### config.mk
export PLATFORM = asap7
export DESIGN_NAME = alu_result_serializer
export DESIGN_NICKNAME = d
export VERILOG_FILES = /design/src/rtl/alu_pkg.sv /design/src/rtl/alu_result_serializer.sv
export SDC_FILE = /design/constraint.sdc
export NUM_CORES = 1
export LEC_CHECK = 0
export BUFFER_PORTS_ARGS = -buffer_cell BUFx2_ASAP7_75t_R
export CORE_UTILIZATION = 58
export CORNER = WC
export CTS_BUF_LIST = BUFx4_ASAP7_75t_R BUFx8_ASAP7_75t_R
export DETAILED_ROUTE_END_ITERATION = 7
export GPL_ROUTABILITY_DRIVEN = 0
export PLACE_DENSITY = 0.84
export SLEW_MARGIN = 5
export SYNTH_ARGS = -nofsm -noshare
export SYNTH_HDL_FRONTEND = slang
export SYNTH_SLANG_ARGS = --single-unit
### constraint.sdc
# times in ps, capacitances in fF
create_clock -name CLK -period 435 [get_ports CLK]
set_input_delay 87 -clock CLK [delete_from_list [all_inputs] [get_ports CLK]]
set_output_delay 87 -clock CLK [all_outputs]
set_load 0.5 [all_outputs]
### src/rtl/alu_pkg.sv
// Shared constants for the 16-bit ALU datapath and its result serializer.
// Holds the state encoding, the ALU opcodes and the frame sizing helper.
package alu_pkg;

  localparam logic ST_IDLE = 1'b0;
  localparam logic ST_SEND = 1'b1;

  typedef enum logic {
    IDLE = ST_IDLE,
    SEND = ST_SEND
  } ser_state_e;

  localparam int BYTE_WIDTH_DEF = 8;

  localparam logic [1:0] OP_ADD = 2'd0;
  localparam logic [1:0] OP_SUB = 2'd1;
  localparam logic [1:0] OP_MUL = 2'd2;
  localparam logic [1:0] OP_DIV = 2'd3;

  function automatic int num_bytes(input int width, input int byte_width);
    return (2 * width) / byte_width;
  endfunction

endpackage

### src/rtl/alu_result_serializer.sv
// Captures each valid ALU result and streams it out LSB byte first over valid/ready.
// Results arriving mid-frame are dropped and reported with a one-cycle Overrun pulse.
module alu_result_serializer
  import alu_pkg::*;
#(
  parameter int Width      = 16,
  parameter int Byte_Width = BYTE_WIDTH_DEF
) (
  input  logic                  CLK,
  input  logic                  RST,
  input  logic [2*Width-1:0]    Arith_OUT,
  input  logic                  Arith_Flag,
  input  logic                  Tx_Ready,
  output logic [Byte_Width-1:0] Tx_Data,
  output logic                  Tx_Valid,
  output logic                  Tx_Last,
  output logic                  Busy,
  output logic                  Overrun
);

  localparam int Num_Bytes = num_bytes(Width, Byte_Width);
  localparam int IdxW      = (Num_Bytes > 1) ? $clog2(Num_Bytes) : 1;
  localparam logic [IdxW-1:0] LastIdx = IdxW'(Num_Bytes - 1);

  ser_state_e          state_q, state_d;
  logic [2*Width-1:0]  shift_q, shift_d;
  logic [IdxW-1:0]     idx_q, idx_d;
  logic                overrun_q, overrun_d;

  logic xfer;
  logic at_last;

  assign xfer    = (state_q == SEND) && Tx_Ready;
  assign at_last = (idx_q == LastIdx);

  always_ff @(posedge CLK) begin
    if (RST) begin
      state_q   <= IDLE;
      shift_q   <= '0;
      idx_q     <= '0;
      overrun_q <= 1'b0;
    end else begin
      state_q   <= state_d;
      shift_q   <= shift_d;
      idx_q     <= idx_d;
      overrun_q <= overrun_d;
    end
  end

  always_comb begin
    state_d   = state_q;
    shift_d   = shift_q;
    idx_d     = idx_q;
    overrun_d = 1'b0;
    case (state_q)
      IDLE: begin
        if (Arith_Flag) begin
          shift_d = Arith_OUT;
          idx_d   = '0;
          state_d = SEND;
        end
      end
      SEND: begin
        if (xfer && at_last) begin
          // A result landing on the final transfer starts the next frame with no bubble.
          if (Arith_Flag) begin
            shift_d = Arith_OUT;
          end else begin
            shift_d = shift_q >> Byte_Width;
            state_d = IDLE;
          end
          idx_d = '0;
        end else begin
          overrun_d = Arith_Flag;
          if (xfer) begin
            shift_d = shift_q >> Byte_Width;
            idx_d   = idx_q + 1'b1;
          end
        end
      end
      default: state_d = IDLE;
    endcase
  end

  assign Tx_Data  = shift_q[Byte_Width-1:0];
  assign Tx_Valid = (state_q == SEND);
  assign Busy     = (state_q == SEND);
  assign Tx_Last  = (state_q == SEND) && at_last;
  assign Overrun  = overrun_q;

endmodule

Word-level counts from Yosys, hierarchy flattened
Index checks and enable logic that the tools add are counted.

storage, ports and cells
  register bits after elaboration = 36
  output and inout bits = 12
  input bits = 36
  word-level logic and storage cells = 26

cells by class
  reduce and logical (&&, ||, !) cells = 5
  eq/ne operators = 3
  add/subtract/negate cells = 1
  mux-type cells = 12
  bitwise logic cells = 1

operators by type and width
  cell                                                                     number
  32-bit two-way mux                                                       4
  32-bit case mux with 2 select lines                                      1
  2-bit two-way mux                                                        3
  2-bit case mux with 2 select lines                                       1
  1-bit logical AND                                                        3
  3-bit by 1-bit inequality test with 1-bit output, second input constant  1
  3-bit OR reduction                                                       1
  2-bit by 1-bit adder with 2-bit output, second input constant            1
  2-bit == test, second input constant                                     1
  1-bit two-way mux                                                        2
  2-bit inequality test, second input constant                             1
  1-bit case mux with 2 select lines                                       1
  2-bit AND reduction                                                      1
  1-bit NOT                                                                1

Longest topological paths before layout
Gate-level depths: netlist of the first run.

  depth in word-level cells = 4
  depth in mapped cells = 7

Least setup slack after synthesis of the first run
No wires, ideal clock.

  path type = reg-to-reg
  from = reg state_q (netlist: Busy)
  to = reg shift_q[10]
  setup time = 7.9 ps
  period minus slack after synthesis = 365.4 ps
  path slack = 69.6 ps
  data arrival time = 357.5 ps
  path buffers = 3
  stages on the path, launching flop included = 8
  cells stage by stage = DFFHQNx1 > BUFx12f > AND2x4 > AO21x2 > BUFx6f > OA21x2 > OA211x2 > BUFx6f

between the ends
  longest elaborated chain between the ends = 4
  elaborated cells on any way between the ends = 8

RTL lines
  element                                                                                        line                         text
  start, declared                                                                                alu_result_serializer.sv:25  ser_state_e state_q, state_d;
  start signal, assigned                                                                         alu_result_serializer.sv:43  state_q <= state_d;
  1-bit logical AND                                                                              alu_result_serializer.sv:33  assign xfer = (state_q == SEND) && Tx_Ready;
  1-bit logical AND                                                                              alu_result_serializer.sv:64  if (xfer && at_last) begin
  32-bit two-way mux / 3-bit by 1-bit inequality test with 1-bit output (equally long branches)  -
  32-bit case mux with 2 select lines / 2-bit AND reduction (equally long branches)              -
  end signal, assigned                                                                           alu_result_serializer.sv:44  shift_q <= shift_d;
  end, declared                                                                                  alu_result_serializer.sv:26  logic [2*Width-1:0] shift_q, shift_d;

Several ways; a longest one is shown, not always the timed one.
A chain may end at the register's enable or synchronous reset.

Final worst setup path of the first run
Same ends and word-level chain as after synthesis.

==> metrics.md, run 1 <==
| Metric | Value |
|---|---|
| Max clock buf depth | 2 |
| Post-Syn Area | 32.4 sq um |
| Period utilisation layout | 90.5% |
| Core region area | 53.9 sq um |
| DRC viols | 0 |
| Post-cts sizing count | 0 |
| Drt wl/cell | 1.60 microns |
| Num rows | 27 |
| Final worst slack | 41.4 ps |
| Share of cells above drive strength 1 | 65.0% |
| Routed length on M4 | 46 microns |
| Sink Count | 36 |
| CTS tree | done |
| Cell leakage power | 403 nW |
| CP Class | register to register |
| Hold Crit Class | primary input to register |
| Multi-input logic area | 14.2 sq um |
| Nets | 312 |
| Post-synth cell types | 22 |
| Highest-delay cell along the critical path | DFFHQNx2 |
| Worst-Skew Late Latency | 80 ps |
| Worst EP arrival | 467 ps |
| Root Buffer | BUFx4 |
| I/O pins | 48 |
| Outcome | finished, final reports clean |
| Initial drt markers | 41 |
| Buffers & Inverters on Critical Path | 2 |
| Synth area leaders | DFFHQNx1 32%, OA211x2 12%, BUFx6f 11% |
| Most common cell type on the critical path | BUFx2 |
| H-Tree Level Count | 2 |
| Pwr dens | 5400 nW/um^2 |
| Slew Viols, Final | 0 |
| Cell with the most instances after synthesis | DFFHQNx1 |
| Synth cell count leaders | 36 x DFFHQNx1, 34 x OA21x2, 33 x INVx1, 32 x OA211x2, 27 x BUFx2 |
| Crit-path cells | BUFx2 > NOR2x1 > BUFx2 > OA211x2 |
| Post-CTS setup buffer count | 0 |
| # hold bufs at CTS | 0 |
| Final setup vio count | 0 |
| Largest net degree at the start of global routing | 34 |
| Seq/Total Area, Yosys | 32.4% |
| Total gr overflow | 0 |
| Cell taking the most area after synthesis | DFFHQNx1 |
| GRT Util Overall | 7.47% |
| Vias in the first global route | 2,074 |
| Max-Cap Viols | 0 |
| Layout Skew | 5.78 ps |
| Clock transition at path regs | 34 ps |
| VDD IR-drop max | 0.00148 V |
| CP Launch Type | register |
| CP max stage delay | 108 ps |
| DR vias | 2,146 |
| Die area | 89.8 sq um |
| Fill cell count | 326 |
| Delay-heaviest family, CP | buffers and inverters |
| #FFs+latches synth | 36 |
| Initial core utilization | 60.1% |
| Post-synthesis cell count | 266 |
| CP max FO | 33 |
| M2 WL | 199 microns |
| First-pass DRT Iterations | 3 |
| Final Hold Fails | 0 |
| Final WL | 530 microns |
| Setup TNS | 0 ps |
| Place WS | 50.9 ps |
| Die Ht | 9.48 microns |
| Fmax | 2540 MHz |
| Actual slew at the worst max-slew pin | 173 ps |
| Total power | 0.178 mW |
| YS warnings | 1 |
| Number of diodes | 0 |
| Post-synth top area share | 32.4% |
| Ys async rst share | 0% |
| Vias/cell | 6.48 |
| Slew Limit Headroom | 45.9% |
| Worst setup EP type | register |
| Required time of the worst setup path | 508 ps |
| Port Buffers | 47 |
| Syn-to-layout area delta | 1.80% |
| Syn_nets | 302 |
| Antenna viol nets, final | 0 |
| Die X | 9.48 microns |
| Post-synthesis average cell area | 0.122 sq um |
| Routed length on M3 | 253 microns |
| RSZ-0062 raised after global routing | false |
| Storage element area | 10.5 sq um |
| Minimum clock period | 394 ps |
| First-pass GRT wire length | 854 microns |
| Main synth FF type | DFFHQNx1 |
| Detailed-placement wirelength estimate | 376 microns |
| CTS buffer count | 5 |
==> layer usage <==
layer	GRT usage (%)	part of all wire (%)	vias up
M7	0	0	-
M6	0	0	0
M5	3.58	5.7	0
M4	2.50	8.7	34
M3	14.3	48	121
M2	16.2	38	1109
M1	-	-	882
==> stage by stage <==
stage                     std cells  util (%)  instance area, sq um  hold WS [ps]
after floorplan                 266         -                  32.4          78.3
after global placement          323      59.8                  32.3           114
final                           331      61.2                  33.0          25.2
after global routing            331      61.2                  33.0          21.2
after CTS                       331      61.2                  33.0          23.3
after detailed placement        323      59.8                  32.3           115
==> state kept, by name, indices dropped and copies added, names as in the netlist <==
name and count:
Busy 1, Overrun 1, idx_q 2, shift_q 32
==> layout by cell type (no fill, tap or decap) <==
master | synthesis | routed
OR2x2 | 24 | 24
INVx1 | 33 | 32
INVx3 | 5 | 6
NOR2x1 | 2 | 2
DFFHQNx1 | 36 | 35
AOI21x1 | 2 | 2
BUFx3 | 0 | 2
OR4x2 | 5 | 5
OA21x2 | 34 | 34
OR4x1 | 19 | 19
AND2x2 | 9 | 9
DFFHQNx2 | 0 | 1
NAND2x1 | 1 | 1
OR3x1 | 4 | 4
AND3x1 | 2 | 2
BUFx4 | 0 | 6
AO21x2 | 1 | 1
AND4x2 | 1 | 1
AND2x4 | 1 | 1
BUFx2 | 27 | 54
INVx4 | 1 | 1
XOR2x2 | 1 | 1
INVx2 | 0 | 2
OA211x2 | 32 | 32
==> report_power, final <==
group | internal [mW] | leakage [nW] | total (mW) | switching (mW)
sequential | 0.0857 | 100 | 0.0884 | 0.00262
clock | 0.0206 | 11.7 | 0.0463 | 0.0256
combinational | 0.0255 | 291 | 0.0437 | 0.0179
total | 0.132 | 403 | 0.178 | 0.0462
==> final cells by class <==
type                            instances  share of cell area (%)
Inverter                               39                    5.79
Tap cell                               54                    4.77
Multi-Input combinational cell        138                    42.9
Clock buffer                            6                    1.86
Timing Repair Buffer                   56                    12.5
Clock inverter                          2                   0.398
Sequential cell                        36                    31.8
==> path summary, 6_finish.rpt <==
path                            startpoint     endpoint  slack, ps  cells after the start
worst max register to register        Busy  shift_q[10]         41                      4
worst min-delay path                   RST     idx_q[1]         25                      2
worst min register to register    idx_q[1]     idx_q[1]        120                      2
worst max-delay path                  Busy  shift_q[10]         41                      4
==> kinds of logic (layout without fill, tap and decap cells) <==
family	Yosys count	count (layout)	synth area share [%]
buf+inv	92	103	24.0
compound gates	69	69	23.2
flops	36	36	32.4
simple gates	68	68	19.9
xor+xnor	1	1	0.495
(Power assumes the default switching activity.)
==> inputs of run 2 (changes only) <==
Settings changed: CELL_PAD_IN_SITES_DETAIL_PLACEMENT set to 0, CELL_PAD_IN_SITES_GLOBAL_PLACEMENT set to 2, CORE_UTILIZATION 58 to 36, PLACE_DENSITY 0.84 to unset, PLACE_DENSITY_LB_ADDON set to 0.1.
==> run 2 against run 1 <==
Net effect: combinational power about the same; design area increased by 0.66%; clock skew decreased by 2.0 ps; critical path depth unchanged; maximum frequency about the same; wire length increased by 17%; power decreased by 0.47%; global-route usage decreased by 1.6 points; first-iteration DRC count decreased by 22%; largest power group unchanged.
==> metrics.md, run 2 (synthesis results as in run 1) <==
| Metric | Value |
|---|---|
| Outcome | finished, final reports clean |
| CP max stage delay | 118 ps |
| Syn-to-layout area delta | 2.47% |
| Buffers & Inverters on Critical Path | 0 |
| Hold Crit Class | primary input to register |
| Worst setup EP type | register |
| GRT Util Overall | 5.85% |
| CTS buffer count | 5 |
| Place WS | 45.3 ps |
| Post-DP Area | 32.6 sq um |
| First-pass GRT wire length | 990 microns |
| Slew Viols, Final | 0 |
| Post-CTS setup buffer count | 0 |
| Fmax | 2540 MHz |
| Power share of the clock group | 25.5% |
| R2r setup slk | 41 ps |
| CTS tree | done |
| Final instance area | 33.2 sq um |
| Slew Limit Headroom | 45.8% |
| Delay-heaviest family, CP | compound AO/OA/AOI/OAI gates |
| Initial core utilization | 37.4% |
| First-pass DRT Iterations | 3 |
| Top Registers | shift_q (32), idx_q (2) |
| Hold path cells | 2 |
| RSZ-0062 raised after global routing | false |
| Root Buffer | BUFx4 |
| Port Buffers | 47 |
| Actual slew at the worst max-slew pin | 173 ps |
| Initial drt markers | 32 |
| I/O pins | 48 |
| Most common cell after layout, fill and taps aside | BUFx2 |
| Die area | 132 sq um |
| Setup TNS | 0 ps |
| Sink Count | 36 |
| H-Tree Level Count | 2 |
| Antenna viol nets, final | 0 |
| Max reg flops | 32 |
| Placed insts | 334 |
| Minimum clock period | 394 ps |
| Worst EP arrival | 470 ps |
| Vias/cell | 6.21 |
| P_sw | 0.0461 mW |
| Final hold slack | 26.5 ps |
| CP max FO | 32 |
| Number of diodes | 0 |
| Highest-delay cell along the critical path | DFFHQNx2 |
| Final Hold Fails | 0 |
| Post-cts sizing count | 0 |
| Most flops, register | shift_q |
| Layout Skew | 3.77 ps |
| Clock transition at path regs | 31 ps |
| P_int | 0.131 mW |
| Logic gate share of total power | 24.8% |
| Worst-Skew Late Latency | 78 ps |
| VDD IR-drop max | 0.00153 V |
| Largest net degree at the start of global routing | 34 |
| Switching part of the total | 26.0% |
| Total power | 0.178 mW |
| Pwr dens | 5340 nW/um^2 |
| Total gr overflow | 0 |
| Nets | 309 |
| Core region area | 86.8 sq um |
| Detailed-placement wirelength estimate | 392 microns |
| Crit path depth | 4 |
| # hold bufs at CTS | 0 |
| Max clock buf depth | 2 |
| Final setup vio count | 0 |
| Final core occ | 38.3% |
| CP Class | register to register |
| Final worst slack | 41.1 ps |
| Required time of the worst setup path | 511 ps |
| R2R cell count | 4 |
| Layout Cells excl Fill | 341 |
| Crit-path cells | AND2x4 > AO21x2 > OA211x2 > OA21x2 |
| DRC viols | 0 |
| DR vias | 2,119 |
| Vias in the first global route | 2,071 |
| Share of cells above drive strength 1 | 64.5% |
| Die X | 11.5 microns |
| Num rows | 34 |
| Most frequent cells in the layout | 48 x BUFx2, 35 x DFFHQNx1, 34 x OA21x2 |
| Period utilisation layout | 90.5% |
| CP Launch Type | register |
| Sequential share of power | 49.8% |
| Die Ht | 11.5 microns |
| Final WL | 622 microns |
| Max-Cap Viols | 0 |
| Drt wl/cell | 1.82 microns |
| Cell leakage power | 402 nW |
==> run 2: cell types whose count changed in the layout (fill, tap and decap cells not counted) <==
cell / delta
BUFx2: -6
BUFx5: +2
BUFx3: +1
INVx3: -1
==> run 2: worst paths after layout <==
kind,from,end
setup / recovery,Busy,shift_q[27]
hold / removal,RST,idx_q[1]
setup reg to reg,Busy,shift_q[27]
hold reg to reg,idx_q[1],idx_q[1]
==> run 2: metal layers <==
layer / wire length, microns / GRT usage [%]
M7: 0 / 0
M6: 0 / 0
M5: 34 / 2.61
M4: 30 / 2.07
M3: 290 / 11.2
M2: 266 / 12.8
==> run 2: power groups by stage <==
stage               Clock [mW]  Sequential (mW)  Combinational, mW
floorplan                    0           0.0908             0.0503
global placement             0           0.0912             0.0446
detailed placement           0           0.0912             0.0443
CTS                     0.0463           0.0883             0.0445
global route            0.0488           0.0885             0.0468
finish                  0.0452           0.0883             0.0440
==> run 2: cell type report <==
class                      instances  area, sq um
sequential                        36         10.5
timing repair buffer              53         3.99
inverter                          39         1.91
clock inverter                     1       0.0583
tap                               68         1.98
multi-input combinational        138         14.2
fill                             487         53.5
clock buffer                       6        0.612
==> run 2: worst reg2reg max path: stages (launching register included) <==
cell	delay (ps)
DFFHQNx2	118
AND2x4	47
AO21x2	92
OA211x2	98
OA21x2	37
==> inputs of run 3 (changes only) <==
Settings changed: CORE_UTILIZATION 36 to 33.
==> run 3 against run 2 <==
Net effect: register-to-register slack lost 23 ps; clock skew grew 1.5 ps; maximum frequency shrank 6.6%; final cell count grew 2.9%; count of clock-buffer cells in the layout grew 2; global-route usage is essentially flat; sequential cell count is the same; largest power group unchanged; worst hold slack lost 1.8 ps; critical path depth is the same; design area grew 2.7%; via count grew 2.1%; sequential power is essentially flat.
==> metrics.md, run 3 (synthesis results as in run 1) <==
| Metric | Value |
|---|---|
| Outcome | finished, final reports clean |
| Logic gate share of total power | 24.2% |
| Largest net degree at the start of global routing | 33 |
| Delay-heaviest family, CP | flip-flops |
| P_sw | 0.0474 mW |
| Switching part of the total | 25.1% |
| Vias in the first global route | 2,239 |
| Most common cell after layout, fill and taps aside | BUFx2 |
| Max reg flops | 32 |
| Max-Cap Viols | 0 |
| Pwr dens | 5520 nW/um^2 |
| Top Registers | shift_q (32), idx_q (2) |
| Cell leakage power | 416 nW |
| Vias/cell | 6.16 |
| I/O pins | 48 |
| GRT Util Overall | 5.83% |
| Final Hold Fails | 0 |
| Clock transition at path regs | 34 ps |
| Detailed-placement wirelength estimate | 425 microns |
| H-Tree Level Count | 2 |
| GR Layer Usage M4 | 2.28% |
| Die Ht | 11.9 microns |
| GR Util M2 | 12.7% |
| Layout Skew | 5.29 ps |
| Initial drt markers | 32 |
| Minimum clock period | 422 ps |
| Final WL | 667 microns |
| Initial core utilization | 33.8% |
| Startpoint of the worst hold path | RST |
| Syn-to-layout area delta | 5.22% |
| CP Class | register to output port |
| Period utilisation layout | 96.9% |
| CTS tree | done |
| Worst-Skew Late Latency | 80 ps |
| Worst setup EP type | output port |
| Sequential share of power | 46.8% |
| # hold bufs at CTS | 0 |
| Most frequent cells in the layout | 52 x BUFx2, 35 x DFFHQNx1, 34 x OA21x2 |
| Worst EP arrival | 335 ps |
| Die X | 11.9 microns |
| Crit-path cells | BUFx12f > OR3x1 > INVx1 > BUFx2 |
| Layer with the highest usage | M2 |
| DR vias | 2,163 |
| Critical path origin | Busy |
| Antenna viol nets, final | 0 |
| Layout Cells excl Fill | 351 |
| Num rows | 36 |
| First-pass GRT wire length | 1.03 mm |
| DRC viols | 0 |
| Highest-delay cell along the critical path | DFFHQNx2 |
| CP max stage delay | 121 ps |
| CP max FO | 22 |
| Final setup vio count | 0 |
| Drt wl/cell | 1.90 microns |
| VDD IR-drop max | 0.00173 V |
| Port Buffers | 47 |
| Actual slew at the worst max-slew pin | 187 ps |
| Power share of the clock group | 28.9% |
| Number of diodes | 0 |
| Die area | 142 sq um |
| Required time of the worst setup path | 348 ps |
| Slew Viols, Final | 0 |
| Core region area | 96.1 sq um |
| Final hold slack | 24.7 ps |
| FF-to-FF Start | Busy |
| Share of cells above drive strength 1 | 64.9% |
| Max clock buf depth | 2 |
| P_int | 0.141 mW |
| Sink Count | 36 |
| Hold Crit Class | primary input to register |
| Placed insts | 341 |
| Nets | 314 |
| First-pass DRT Iterations | 3 |
| Fmax | 2370 MHz |
| Root Buffer | BUFx4 |
| Setup TNS | 0 ps |
| Global routing usage on M3 | 11.4% |
| Most flops, register | shift_q |
| CTS buffer count | 5 |
| Slew Limit Headroom | 41.5% |
| Total gr overflow | 0 |
| Buffers & Inverters on Critical Path | 3 |
| CP Launch Type | register |
| RSZ-0062 raised after global routing | true |
## run 3: cell count changes in the layout (fill, tap and decap cells not counted)
cell and change:
BUFx4 +1, BUFx12f +1, BUFx2 +4, INVx2 -1, BUFx6f +1, BUFx5 -2
AO21x1 +1, BUFx8 +1
## run 3: worst paths after layout
check        slack, ps     endpoint  cells after the start
max                 13      Tx_Last                      4
max reg2reg         18  shift_q[11]                      5
min reg2reg        119     idx_q[1]                      2
min                 25     idx_q[1]                      2
## run 3: power by group through the flow
stage | clock network, mW | logic, mW | registers (mW)
global route | 0.0584 | 0.0484 | 0.0884
floorplan | 0 | 0.0503 | 0.0908
detailed placement | 0 | 0.0449 | 0.0911
finish | 0.0545 | 0.0457 | 0.0882
global placement | 0 | 0.0452 | 0.0910
CTS | 0.0558 | 0.0453 | 0.0882
## run 3: per-layer routing
layer  part of all wire, %  routed length (microns)
M4                     6.0                       40
M7                       0                        0
M2                      43                      285
M6                       0                        0
M5                     4.6                       31
M3                      46                      310
## run 3: repair_timing
| item | CTS | global route |
|---|---|---|
| pin swaps | 0 | 0 |
| resized for setup | 3 | 1 |
| setup endpoints to repair | 1 | 1 |
| hold endpoints to repair | 0 | 0 |
| cloned | 0 | 1 |
| setup buffers | 0 | 1 |
## run 3: final cells by class
class	instances	area, sq um
sequential	36	10.5
fill	527	61.9
clock buffer	8	0.889
multi-input combinational	139	14.2
inverter	39	1.91
timing repair buffer	57	4.46
tap	72	2.10
## run 3: metrics by stage
stage	worst slack, ps	power, mW	util, %	cell area (sq um)
after floorplan	69.6	0.141	-	32.4
after global placement	44.4	0.136	34.2	32.9
after detailed placement	45.1	0.136	34.2	32.9
after CTS	4.60	0.189	35.2	33.8
after global routing	-0.619	0.195	35.5	34.1
final	13.4	0.188	35.5	34.1
